**config.mk**
```make
export PLATFORM = ihp-sg13g2
export DESIGN_NAME = cache_control
export DESIGN_NICKNAME = d
export VERILOG_FILES = /design/src/rtl/lc3b_types.sv /design/src/rtl/cache_perf_counter.sv /design/src/rtl/cache_control.sv
export SDC_FILE = /design/constraint.sdc
export NUM_CORES = 1
export LEC_CHECK = 0
export ABC_AREA = 1
export BUFFER_PORTS_ARGS = -buffer_cell sg13g2_buf_2
export CORE_MARGIN = 18
export CORE_UTILIZATION = 50
export DETAILED_ROUTE_END_ITERATION = 10
export PLACE_DENSITY = 0.77
export SKIP_CTS_REPAIR_TIMING = 1
export SLEW_MARGIN = 20
export SYNTH_ARGS = -nofsm -noshare
export SYNTH_HDL_FRONTEND = slang
export SYNTH_SLANG_ARGS = --single-unit
```
**constraint.sdc**
```tcl
create_clock -name clk -period 2 [get_ports clk]
set_clock_uncertainty 0.15 [all_clocks]
set_input_delay 0.1 -clock clk [delete_from_list [all_inputs] [get_ports clk]]
set_output_delay 0.1 -clock clk [all_outputs]
set_load 0.02 [all_outputs]
```
**src/rtl/lc3b_types.sv**
```systemverilog
// Shared LC-3b datapath types used across the cache slice.
package lc3b_types;

    typedef logic [15:0] lc3b_word;
    typedef logic [2:0]  lc3b_index;
    typedef logic [8:0]  lc3b_tag;

endpackage : lc3b_types

```
**src/rtl/cache_perf_counter.sv**
```systemverilog
// Saturating event counter with synchronous clear and asynchronous reset.
module cache_perf_counter #(
    parameter int CNT_WIDTH = 16
) (
    input  logic                 clk,
    input  logic                 reset,
    input  logic                 inc,
    input  logic                 clr,
    output logic [CNT_WIDTH-1:0] count
);

    localparam logic [CNT_WIDTH-1:0] CNT_ONE = {{(CNT_WIDTH-1){1'b0}}, 1'b1};
    localparam logic [CNT_WIDTH-1:0] CNT_MAX = {CNT_WIDTH{1'b1}};

    // Count events, holding at all-ones; clear wins over increment.
    always_ff @(posedge clk or posedge reset) begin
        if (reset) begin
            count <= '0;
        end else if (clr) begin
            count <= '0;
        end else if (inc && (count != CNT_MAX)) begin
            count <= count + CNT_ONE;
        end else begin
            count <= count;
        end
    end

endmodule : cache_perf_counter

```
**src/rtl/cache_control.sv**
```systemverilog
// Write-back, write-allocate cache controller FSM with hit/miss counters.
module cache_control
    import lc3b_types::*;
#(
    parameter int CNT_WIDTH = 16
) (
    input  logic                 clk,
    input  logic                 reset,
    input  logic                 mem_read,
    input  logic                 mem_write,
    output logic                 mem_resp,
    input  logic                 hit,
    input  logic                 dirty,
    output logic                 pmem_read,
    output logic                 pmem_write,
    input  logic                 pmem_resp,
    output logic                 pmem_addr_sel,
    output logic                 data_sel,
    output logic                 load_data,
    output logic                 load_tag,
    output logic                 load_valid,
    output logic                 load_dirty,
    output logic                 dirty_in,
    input  logic                 clear_counts,
    output logic [CNT_WIDTH-1:0] hit_count,
    output logic [CNT_WIDTH-1:0] miss_count
);

    typedef enum logic [1:0] {
        S_IDLE      = 2'd0,
        S_WRITEBACK = 2'd1,
        S_ALLOCATE  = 2'd2
    } state_t;

    state_t state;
    state_t next_state;
    logic   miss_pend;
    logic   miss_exit;
    logic   req;

    // Ungated decode; every output is forced low while reset is high.
    logic resp_raw, pmem_read_raw, pmem_write_raw, addr_sel_raw, data_sel_raw;
    logic load_data_raw, load_tag_raw, load_valid_raw, load_dirty_raw, dirty_in_raw;

    assign req = mem_read | mem_write;

    // Next-state and output decode; a simultaneous read+write follows the write path.
    always_comb begin
        next_state     = state;
        miss_exit      = 1'b0;
        resp_raw       = 1'b0;
        pmem_read_raw  = 1'b0;
        pmem_write_raw = 1'b0;
        addr_sel_raw   = 1'b0;
        data_sel_raw   = 1'b0;
        load_data_raw  = 1'b0;
        load_tag_raw   = 1'b0;
        load_valid_raw = 1'b0;
        load_dirty_raw = 1'b0;
        dirty_in_raw   = 1'b0;
        case (state)
            S_IDLE: begin
                if (req && hit) begin
                    resp_raw = 1'b1;
                    if (mem_write) begin
                        load_data_raw  = 1'b1;
                        load_dirty_raw = 1'b1;
                        dirty_in_raw   = 1'b1;
                    end else begin
                        load_data_raw  = 1'b0;
                    end
                end else if (req) begin
                    miss_exit  = 1'b1;
                    next_state = dirty ? S_WRITEBACK : S_ALLOCATE;
                end else begin
                    next_state = S_IDLE;
                end
            end
            S_WRITEBACK: begin
                pmem_write_raw = 1'b1;
                addr_sel_raw   = 1'b1;
                if (pmem_resp) begin
                    next_state = S_ALLOCATE;
                end else begin
                    next_state = S_WRITEBACK;
                end
            end
            S_ALLOCATE: begin
                pmem_read_raw = 1'b1;
                if (pmem_resp) begin
                    load_data_raw  = 1'b1;
                    data_sel_raw   = 1'b1;
                    load_tag_raw   = 1'b1;
                    load_valid_raw = 1'b1;
                    load_dirty_raw = 1'b1;
                    next_state     = S_IDLE;
                end else begin
                    next_state = S_ALLOCATE;
                end
            end
            default: begin
                next_state = S_IDLE;
            end
        endcase
    end

    assign mem_resp      = resp_raw       & ~reset;
    assign pmem_read     = pmem_read_raw  & ~reset;
    assign pmem_write    = pmem_write_raw & ~reset;
    assign pmem_addr_sel = addr_sel_raw   & ~reset;
    assign data_sel      = data_sel_raw   & ~reset;
    assign load_data     = load_data_raw  & ~reset;
    assign load_tag      = load_tag_raw   & ~reset;
    assign load_valid    = load_valid_raw & ~reset;
    assign load_dirty    = load_dirty_raw & ~reset;
    assign dirty_in      = dirty_in_raw   & ~reset;

    // State register; reset abandons any in-flight pmem transaction.
    always_ff @(posedge clk or posedge reset) begin
        if (reset) begin
            state <= S_IDLE;
        end else begin
            state <= next_state;
        end
    end

    // Remember that the current request missed so its eventual response is not counted as a hit.
    always_ff @(posedge clk or posedge reset) begin
        if (reset) begin
            miss_pend <= 1'b0;
        end else if (miss_exit) begin
            miss_pend <= 1'b1;
        end else if (resp_raw) begin
            miss_pend <= 1'b0;
        end else begin
            miss_pend <= miss_pend;
        end
    end

    cache_perf_counter #(.CNT_WIDTH(CNT_WIDTH)) u_hit_counter (
        .clk   (clk),
        .reset (reset),
        .inc   (resp_raw & ~miss_pend),
        .clr   (clear_counts),
        .count (hit_count)
    );

    cache_perf_counter #(.CNT_WIDTH(CNT_WIDTH)) u_miss_counter (
        .clk   (clk),
        .reset (reset),
        .inc   (miss_exit),
        .clr   (clear_counts),
        .count (miss_count)
    );

endmodule : cache_control

```
Word level (Yosys, flattened, before mapping)
Index checks and enable logic that the tools add are counted.
Storage, ports and cells
  flip-flop bits (word level): 35
  bits of input ports: 8
  output and inout bits: 42
Operators by class
  add/sub/neg operators: 2
  equality and inequality tests: 5
  multiplexer cells: 25
  bitwise logic cells: 10
  reductions and logical operators: 7
Operator list (number)
  $mux 16: 4
  $add 16x1->16 const B: 2
  $ne 16x16->1 const B: 2
  $mux 1: 14
  $mux 2: 5
  $and 1x1->1: 7
  $pmux 2 s3: 1
  $reduce_bool 2->1: 3
  $logic_and 1x1->1: 3
  $eq 2x1->1 const B: 1
  $eq 2x2->1 const B: 1
  $logic_not 2->1: 1
  $ne 2x2->1 const B: 1
  $not 1->1: 2
  $pmux 1 s2: 1
  $or 1x1->1: 1

Logic depth before layout (Yosys ltp)
Gate-level depths: netlist (run 1).
  depth in word-level cells: 8
  depth in mapped cells: 15

Modules after synthesis
Synthesis (run 1) repeated with hierarchy kept, for this count alone.
Unflattened totals
  cells, all modules: 294
  area, all modules: 3799.4 um^2
Modules (own cells, without submodules)
  cache_perf_counter: instances 2, cells an instance 128, area an instance 1689.2 um^2, seq. area each 783.8 um^2
  cache_control: instances 1, cells an instance 38, area an instance 420.9 um^2, seq. area each 147.0 um^2

Worst setup path before layout (run 1)
OpenSTA, ideal clock, no wires.
  path kind: reg-to-reg
  start point: reg u_miss_counter.count[0]
  end point: reg u_miss_counter.count[9]
  arrival time: 1.612 ns
  required time: 1.730 ns
  setup slack: 0.118 ns
  cell stages (with the launch flop): 13
  path buffers: 2
  cells stage by stage: dfrbpq_1 nand2_2 nor3_2 nand4_1 nor3_2 nand4_1 nor3_2 nand3_1 buf_4 nand2_2 buf_8 nand3_1 nand2_1
On the way
  longest elaborated chain between the ends: 3
  elaborated cells on any way between the ends: 6
RTL lines
  start: declaration: RTL line cache_perf_counter.sv:9  | output logic [CNT_WIDTH-1:0] count
  start signal: assignment: RTL line cache_perf_counter.sv:22  | count <= count + CNT_ONE;
  start signal: assignment: RTL line cache_perf_counter.sv:24  | count <= count;
  $add 16x1->16 / $ne 16x16->1 (equally long branches): RTL line cache_perf_counter.sv:22, cache_perf_counter.sv:21
  $mux 16 / $logic_and 1x1->1 (equally long branches): RTL line cache_perf_counter.sv:21  | end else if (inc && (count != CNT_MAX)) begin
  $mux 16 / $reduce_bool 2->1 (equally long branches)
Several ways; a longest one is shown, not always the timed one. The select of a mux whose other input is x is not followed.
A chain may end at the register's enable or synchronous reset.

Worst setup path in the final report (run 1)
  start point: reg u_miss_counter.count[0]
  end point: reg u_miss_counter.count[8]
Same word-level chain as after synthesis.

==> out/qor.txt, run 1 <==
Distinct cells, synth: 22
status: finished, final reports clean
largest net degree at the start of global routing: 9
fill count: 386
cell count after placement: 329
WL per Instance: 20.8 um
via count: 1984
# H-tree levels: 3
DRC Markers: 0
Max transition margin: 85.5%
Clk Latency, worst-skew pair: 0.22 ns
Hold Crit Start: mem_read
Setup crit start: u_miss_counter.count[0]
critical path fanouts, max: 5
most common cell after layout, fill and taps aside: buf_2
Final Hold Viols: 0
Cell Area, Synth: 3730 um^2
Switch Pwr: 0.371 mW
Max Cap Violations: 0
sequential fraction of the synthesis area: 46.0%
Comb pwr share: 16.8%
worst path arrival time: 1.85 ns
min Tclk post-route: 1.89 ns
commonest register cell after synthesis: dfrbpq_1
commonest non-fill, non-tap cells in the layout: buf_2, nand2_1, buf_1
worst-margin pin slew: 0.363 ns
initial drt markers: 115
PwrDens: 360 nW/um^2
die area: 15000 um^2
maximum vdd drop: 0.00426 V
total CTS buffers: 9
Int Power: 1.28 mW
height of the chip: 122 um
CP endpoint kind: register
Syn. warnings: 1
first-pass GRT wire length: 11300 um
GR Overflow Total: 0
max-fanout violation count: 0
Max Fclk: 530 MHz
Final Power: 1.65 mW
ranking of synthesized cells by area: dfrbpq_1, nand2_1, nand3_1
number of clock sinks: 35
ratio of cells with drive above 1 in the final layout: 21.5%
top cell type by total area after synthesis: dfrbpq_1
crit start category: register
Sw Share: 22.5%
Flop pwr share: 62.4%
antenna fix cells: 0
Mapped Nets: 274
nets@finish: 367
Layout area overhead: 23.0%
die width: 122 um
Non-Filler Instances: 362
DRT antenna net count: 0
Clock Path Buffers: 2
port bufs: 49
Setup violations, final: 0
clk root buf: buf_4
fin crit share: 94.4%
Seq cells post-synth: 35
via/cell ratio: 5.48
# Taps: 0
1st-pass router iterations: 4
Final Wtd Congestion: 0.466
DP Wirelength: 5530 um
worst hold-check path type: in2reg
final WL: 7550 um
Core Area: 7150 um^2
Slew Limit Fails: 0
CTS tree: done
number of global-route vias before repair: 1924
Synth top area share: 46.0%
Global Route Usage Sum: 6.82%
part of the power in the clock network: 20.8%
FF-to-FF Start: u_miss_counter.count[0]
Crit Path Category: reg2reg
FP Rows: 22
Syn Inst Count: 266
clk slew on worst S/H paths: 0.04 ns
initial antenna violation count: 0
Setup TNS: 0 ns
Post-Syn Area per Cell: 14.0 um^2
leakage: 180 nW
Initial Utilization: 52.2%
Critical Path RT: 1.96 ns
IO Pins: 50
==> cells by family after synthesis <==
| family | synth area share, % |
|---|---|
| and+or+nand+nor | 38.6 |
| buffers and inverters | 7.93 |
| DFF | 46.0 |
| AOI/OAI and AO/OA | 3.99 |
| xor gates and xnor gates | 3.50 |
==> cell usage after synthesis (all sizes together), types with 4 or more instances <==
cell    count
inv        26
xor2        5
nand4      15
nor2       29
buf        15
nand3      35
xnor2       4
nor3       18
nand2      57
dfrbpq     35
nor2b       7
a21oi      13
==> power by group through the flow <==
stage          combinational (mW)  sequential (mW)  clock [mW]
6_report                    0.277             1.03       0.343
5_1_grt                     0.306             1.03       0.377
4_1_cts                     0.256             1.03       0.350
3_5_place_dp                0.254             1.04           0
3_3_place_gp                0.252             1.04           0
2_1_floorplan               0.172             1.05           0
==> worst paths after layout <==
kind / slack [ns] / depth (start not counted) / end
min in group asynchronous: 0.04 / 2 / u_miss_counter.count[7]
max in group asynchronous: 1.13 / 4 / u_hit_counter.count[6]
worst max-delay path: 0.11 / 17 / u_miss_counter.count[8]
worst min-delay path: 0.03 / 5 / state[1]
worst max register to register: 0.11 / 17 / u_miss_counter.count[8]
worst min register to register: 0.16 / 2 / u_miss_counter.count[3]
==> layer usage <==
layer   GRT usage [%]  vias up  routed length, um
Metal1              -     1091                  -
Metal2           16.9      861               4020
Metal3           11.0       32               3360
Metal4              0        0                173
Metal5              0        -                  0
==> area by class of cell <==
| cell class | count | area, um^2 | area share (%) |
|---|---|---|---|
| inverter | 26 | 142 | 3.09 |
| timing repair buffer | 97 | 851 | 18.6 |
| clock inverter | 5 | 27.2 | 0.593 |
| multi-input combinational | 190 | 1720 | 37.5 |
| clock buffer | 9 | 131 | 2.85 |
| sequential | 35 | 1720 | 37.4 |
==> state kept, by name (all words and copies together) (netlist names) <==
name,count
u_hit_counter.count,16
state,2
u_miss_counter.count,16
miss_pend,1
==> worst max-delay path, cell delays in order, from the launching register on <==
cell and delay (ns):
dfrbpq_1 0.24, nand2_2 0.09, nor3_2 0.10, nand4_1 0.17, buf_1 0.11, buf_1 0.07, buf_1 0.08, buf_1 0.07
buf_1 0.07, buf_1 0.06, buf_1 0.06, buf_1 0.07, buf_1 0.08, nor2_1 0.09, nor2_1 0.05, nor2_1 0.06
nand4_1 0.11, nand2_1 0.05
==> per-stage QoR <==
step / hold slack, ns / instance area (um^2) / util (%) / setup WS (ns)
3_3_place_gp: 0.128 / 4230 / 59.2 / 0.149
2_1_floorplan: 0.0587 / 3730 / - / 0.118
6_report: 0.0344 / 4590 / 64.2 / 0.112
5_1_grt: 0.0436 / 4590 / 64.2 / -0.0353
3_5_place_dp: 0.128 / 4230 / 59.2 / 0.0227
4_1_cts: -0.0985 / 4390 / 61.5 / 0.00862
No activity file was read; power rests on OpenSTA's default activity.
==> inputs of run 2 (changes only) <==
--- a/config.mk
+++ b/config.mk
@@ -5,7 +5,6 @@
 export SDC_FILE = /design/constraint.sdc
 export NUM_CORES = 1
 export LEC_CHECK = 0
-export ABC_AREA = 1
 export BUFFER_PORTS_ARGS = -buffer_cell sg13g2_buf_2
 export CORE_MARGIN = 18
 export CORE_UTILIZATION = 50
==> out/qor.txt, run 2 <==
fill count: 398
status: finished, final reports clean
worst setup margin: 0.399 ns
top cell type by total area after synthesis: dfrbpq_1
WL per Instance: 24.4 um
DRC Markers: 0
Core Area: 7260 um^2
Initial Utilization: 52.9%
Clock Path Buffers: 2
Seq cells post-synth: 35
leakage: 193 nW
# Taps: 0
Setup crit start: state[0]
Slowest cell on crit path: nand4_1
GR Overflow Total: 0
IO Pins: 50
total CTS buffers: 9
Register Area: 1710 um^2
Slew Limit Fails: 0
maximum vdd drop: 0.00291 V
crit start category: register
RSZ-0062 raised after global routing: no
initial antenna violation count: 0
height of the chip: 124 um
crit-path leading delay family: simple AND/OR/NAND/NOR gates
commonest register cell after synthesis: dfrbpq_1
die area: 15300 um^2
die width: 124 um
Regs by FF count: u_hit_counter.count x16, u_miss_counter.count x16, state x2
fin crit share: 80.0%
most common cell after layout, fill and taps aside: buf_2
Syn Inst Count: 255
via/cell ratio: 6.31
Cell Chain, Critical Path: nor2_1 -> nand4_1 -> buf_1 -> nor3_1 -> mux2_1
Critical Path RT: 1.96 ns
Max Cap Violations: 0
Global Route Usage Sum: 7.24%
Post-Syn Area per Cell: 15.1 um^2
Hold Crit Start: hit
Setup TNS: 0 ns
final WL: 7820 um
ratio of cells with drive above 1 in the final layout: 19.9%
critical path fanouts, max: 8
worst path arrival time: 1.56 ns
commonest non-fill, non-tap cells in the layout: buf_2, dfrbpq_1, nor2_1
cell with the most instances after synthesis: dfrbpq_1
Distinct cells, synth: 29
worst hold-check path type: in2reg
1st-pass router iterations: 4
number of clock sinks: 35
CP endpoint kind: register
top cells by count, synth: dfrbpq_1, nor2_1, a21oi_1
DP Wirelength: 5960 um
CTS tree: done
Setup violations, final: 0
sequential fraction of the synthesis area: 44.6%
max-fanout violation count: 0
ranking of synthesized cells by area: dfrbpq_1, mux2_1, a21oi_1
Max Fclk: 625 MHz
Max transition margin: 83.2%
fin util: 61.8%
Layout area overhead: 16.8%
worst-margin pin slew: 0.420 ns
via count: 2024
design area: 4490 um^2
Final Hold Viols: 0
placed cell area: 4260 um^2
Multi-input gate area: 1880 um^2
Crit Path Category: reg2reg
CP bufs+invs: 1
# H-tree levels: 3
antenna fix cells: 0
Final Wtd Congestion: 0.474
largest net degree at the start of global routing: 9
FF-to-FF Start: state[0]
initial drt markers: 108
Mapped Nets: 263
FP Rows: 22
port bufs: 49
Clk Latency, worst-skew pair: 0.23 ns
Critical Path Max Stage Delay: 0.41 ns
PwrDens: 358 nW/um^2
clk slew on worst S/H paths: 0.04 ns
clk root buf: buf_4
DRT antenna net count: 0
number of global-route vias before repair: 2008
min Tclk post-route: 1.60 ns
Cell Area, Synth: 3840 um^2
Synth top area share: 44.6%
Syn. warnings: 1
nets@finish: 326
first-pass GRT wire length: 12600 um
pre-CTS setup slack: 0.439 ns
run 2: cell type report:
class,instances,share of cell area [%]
multi-input cells,184,41.9
clock inverters,5,0.607
inverters,19,2.30
repair buffers,69,14.0
flip-flops and latches,35,38.2
clock buffers,9,2.91
run 2: layer usage:
layer / up-vias / GRT usage, % / wire, um
Metal1: 1063 / - / -
Metal2: 905 / 20.0 / 4320
Metal3: 56 / 10.2 / 3230
Metal4: 0 / 0.0608 / 275
Metal5: - / 0 / 0
run 2: worst register-to-register path: cells and delay by family, from the launching register on:
family / cells / stage delay (ns)
buffers and inverters: 1 / 0.21
multiplexers: 1 / 0.18
AND/OR/NAND/NOR: 3 / 0.74
flip-flops: 1 / 0.20
run 2: kinds of logic (layout without fill, tap and decap cells):
kind of cell	count (synthesis)	in the layout	share of synthesized area [%]
compound gates	37	37	9.30
mux	13	13	6.14
flops	35	35	44.6
buf+inv	36	102	6.38
simple gates	134	134	33.5
run 2: through the flow:
| step | cells | hold WS, ns | total power, mW |
|---|---|---|---|
| floorplan | 255 | 0.0224 | 1.19 |
| global placement | 303 | 0.105 | 1.26 |
| detailed placement | 303 | 0.103 | 1.26 |
| CTS | 317 | -0.139 | 1.60 |
| global route | 321 | 0.0459 | 1.68 |
| finish | 321 | 0.0463 | 1.61 |
run 2: path summary, 6_finish.rpt:
path | to | slack (ns) | cells past startpoint
worst max-delay path | u_hit_counter.count[12] | 0.40 | 5
worst min-delay path | u_hit_counter.count[0] | 0.05 | 4
worst max register to register | u_hit_counter.count[12] | 0.40 | 5
worst min register to register | u_miss_counter.count[13] | 0.17 | 2
max in group asynchronous | u_hit_counter.count[11] | 1.33 | 3
min in group asynchronous | miss_pend | 0.06 | 2
run 2: power by group:
part           switching [mW]  internal (mW)
Clock                   0.167          0.172
Combinational           0.155         0.0907
Sequential             0.0237          0.999
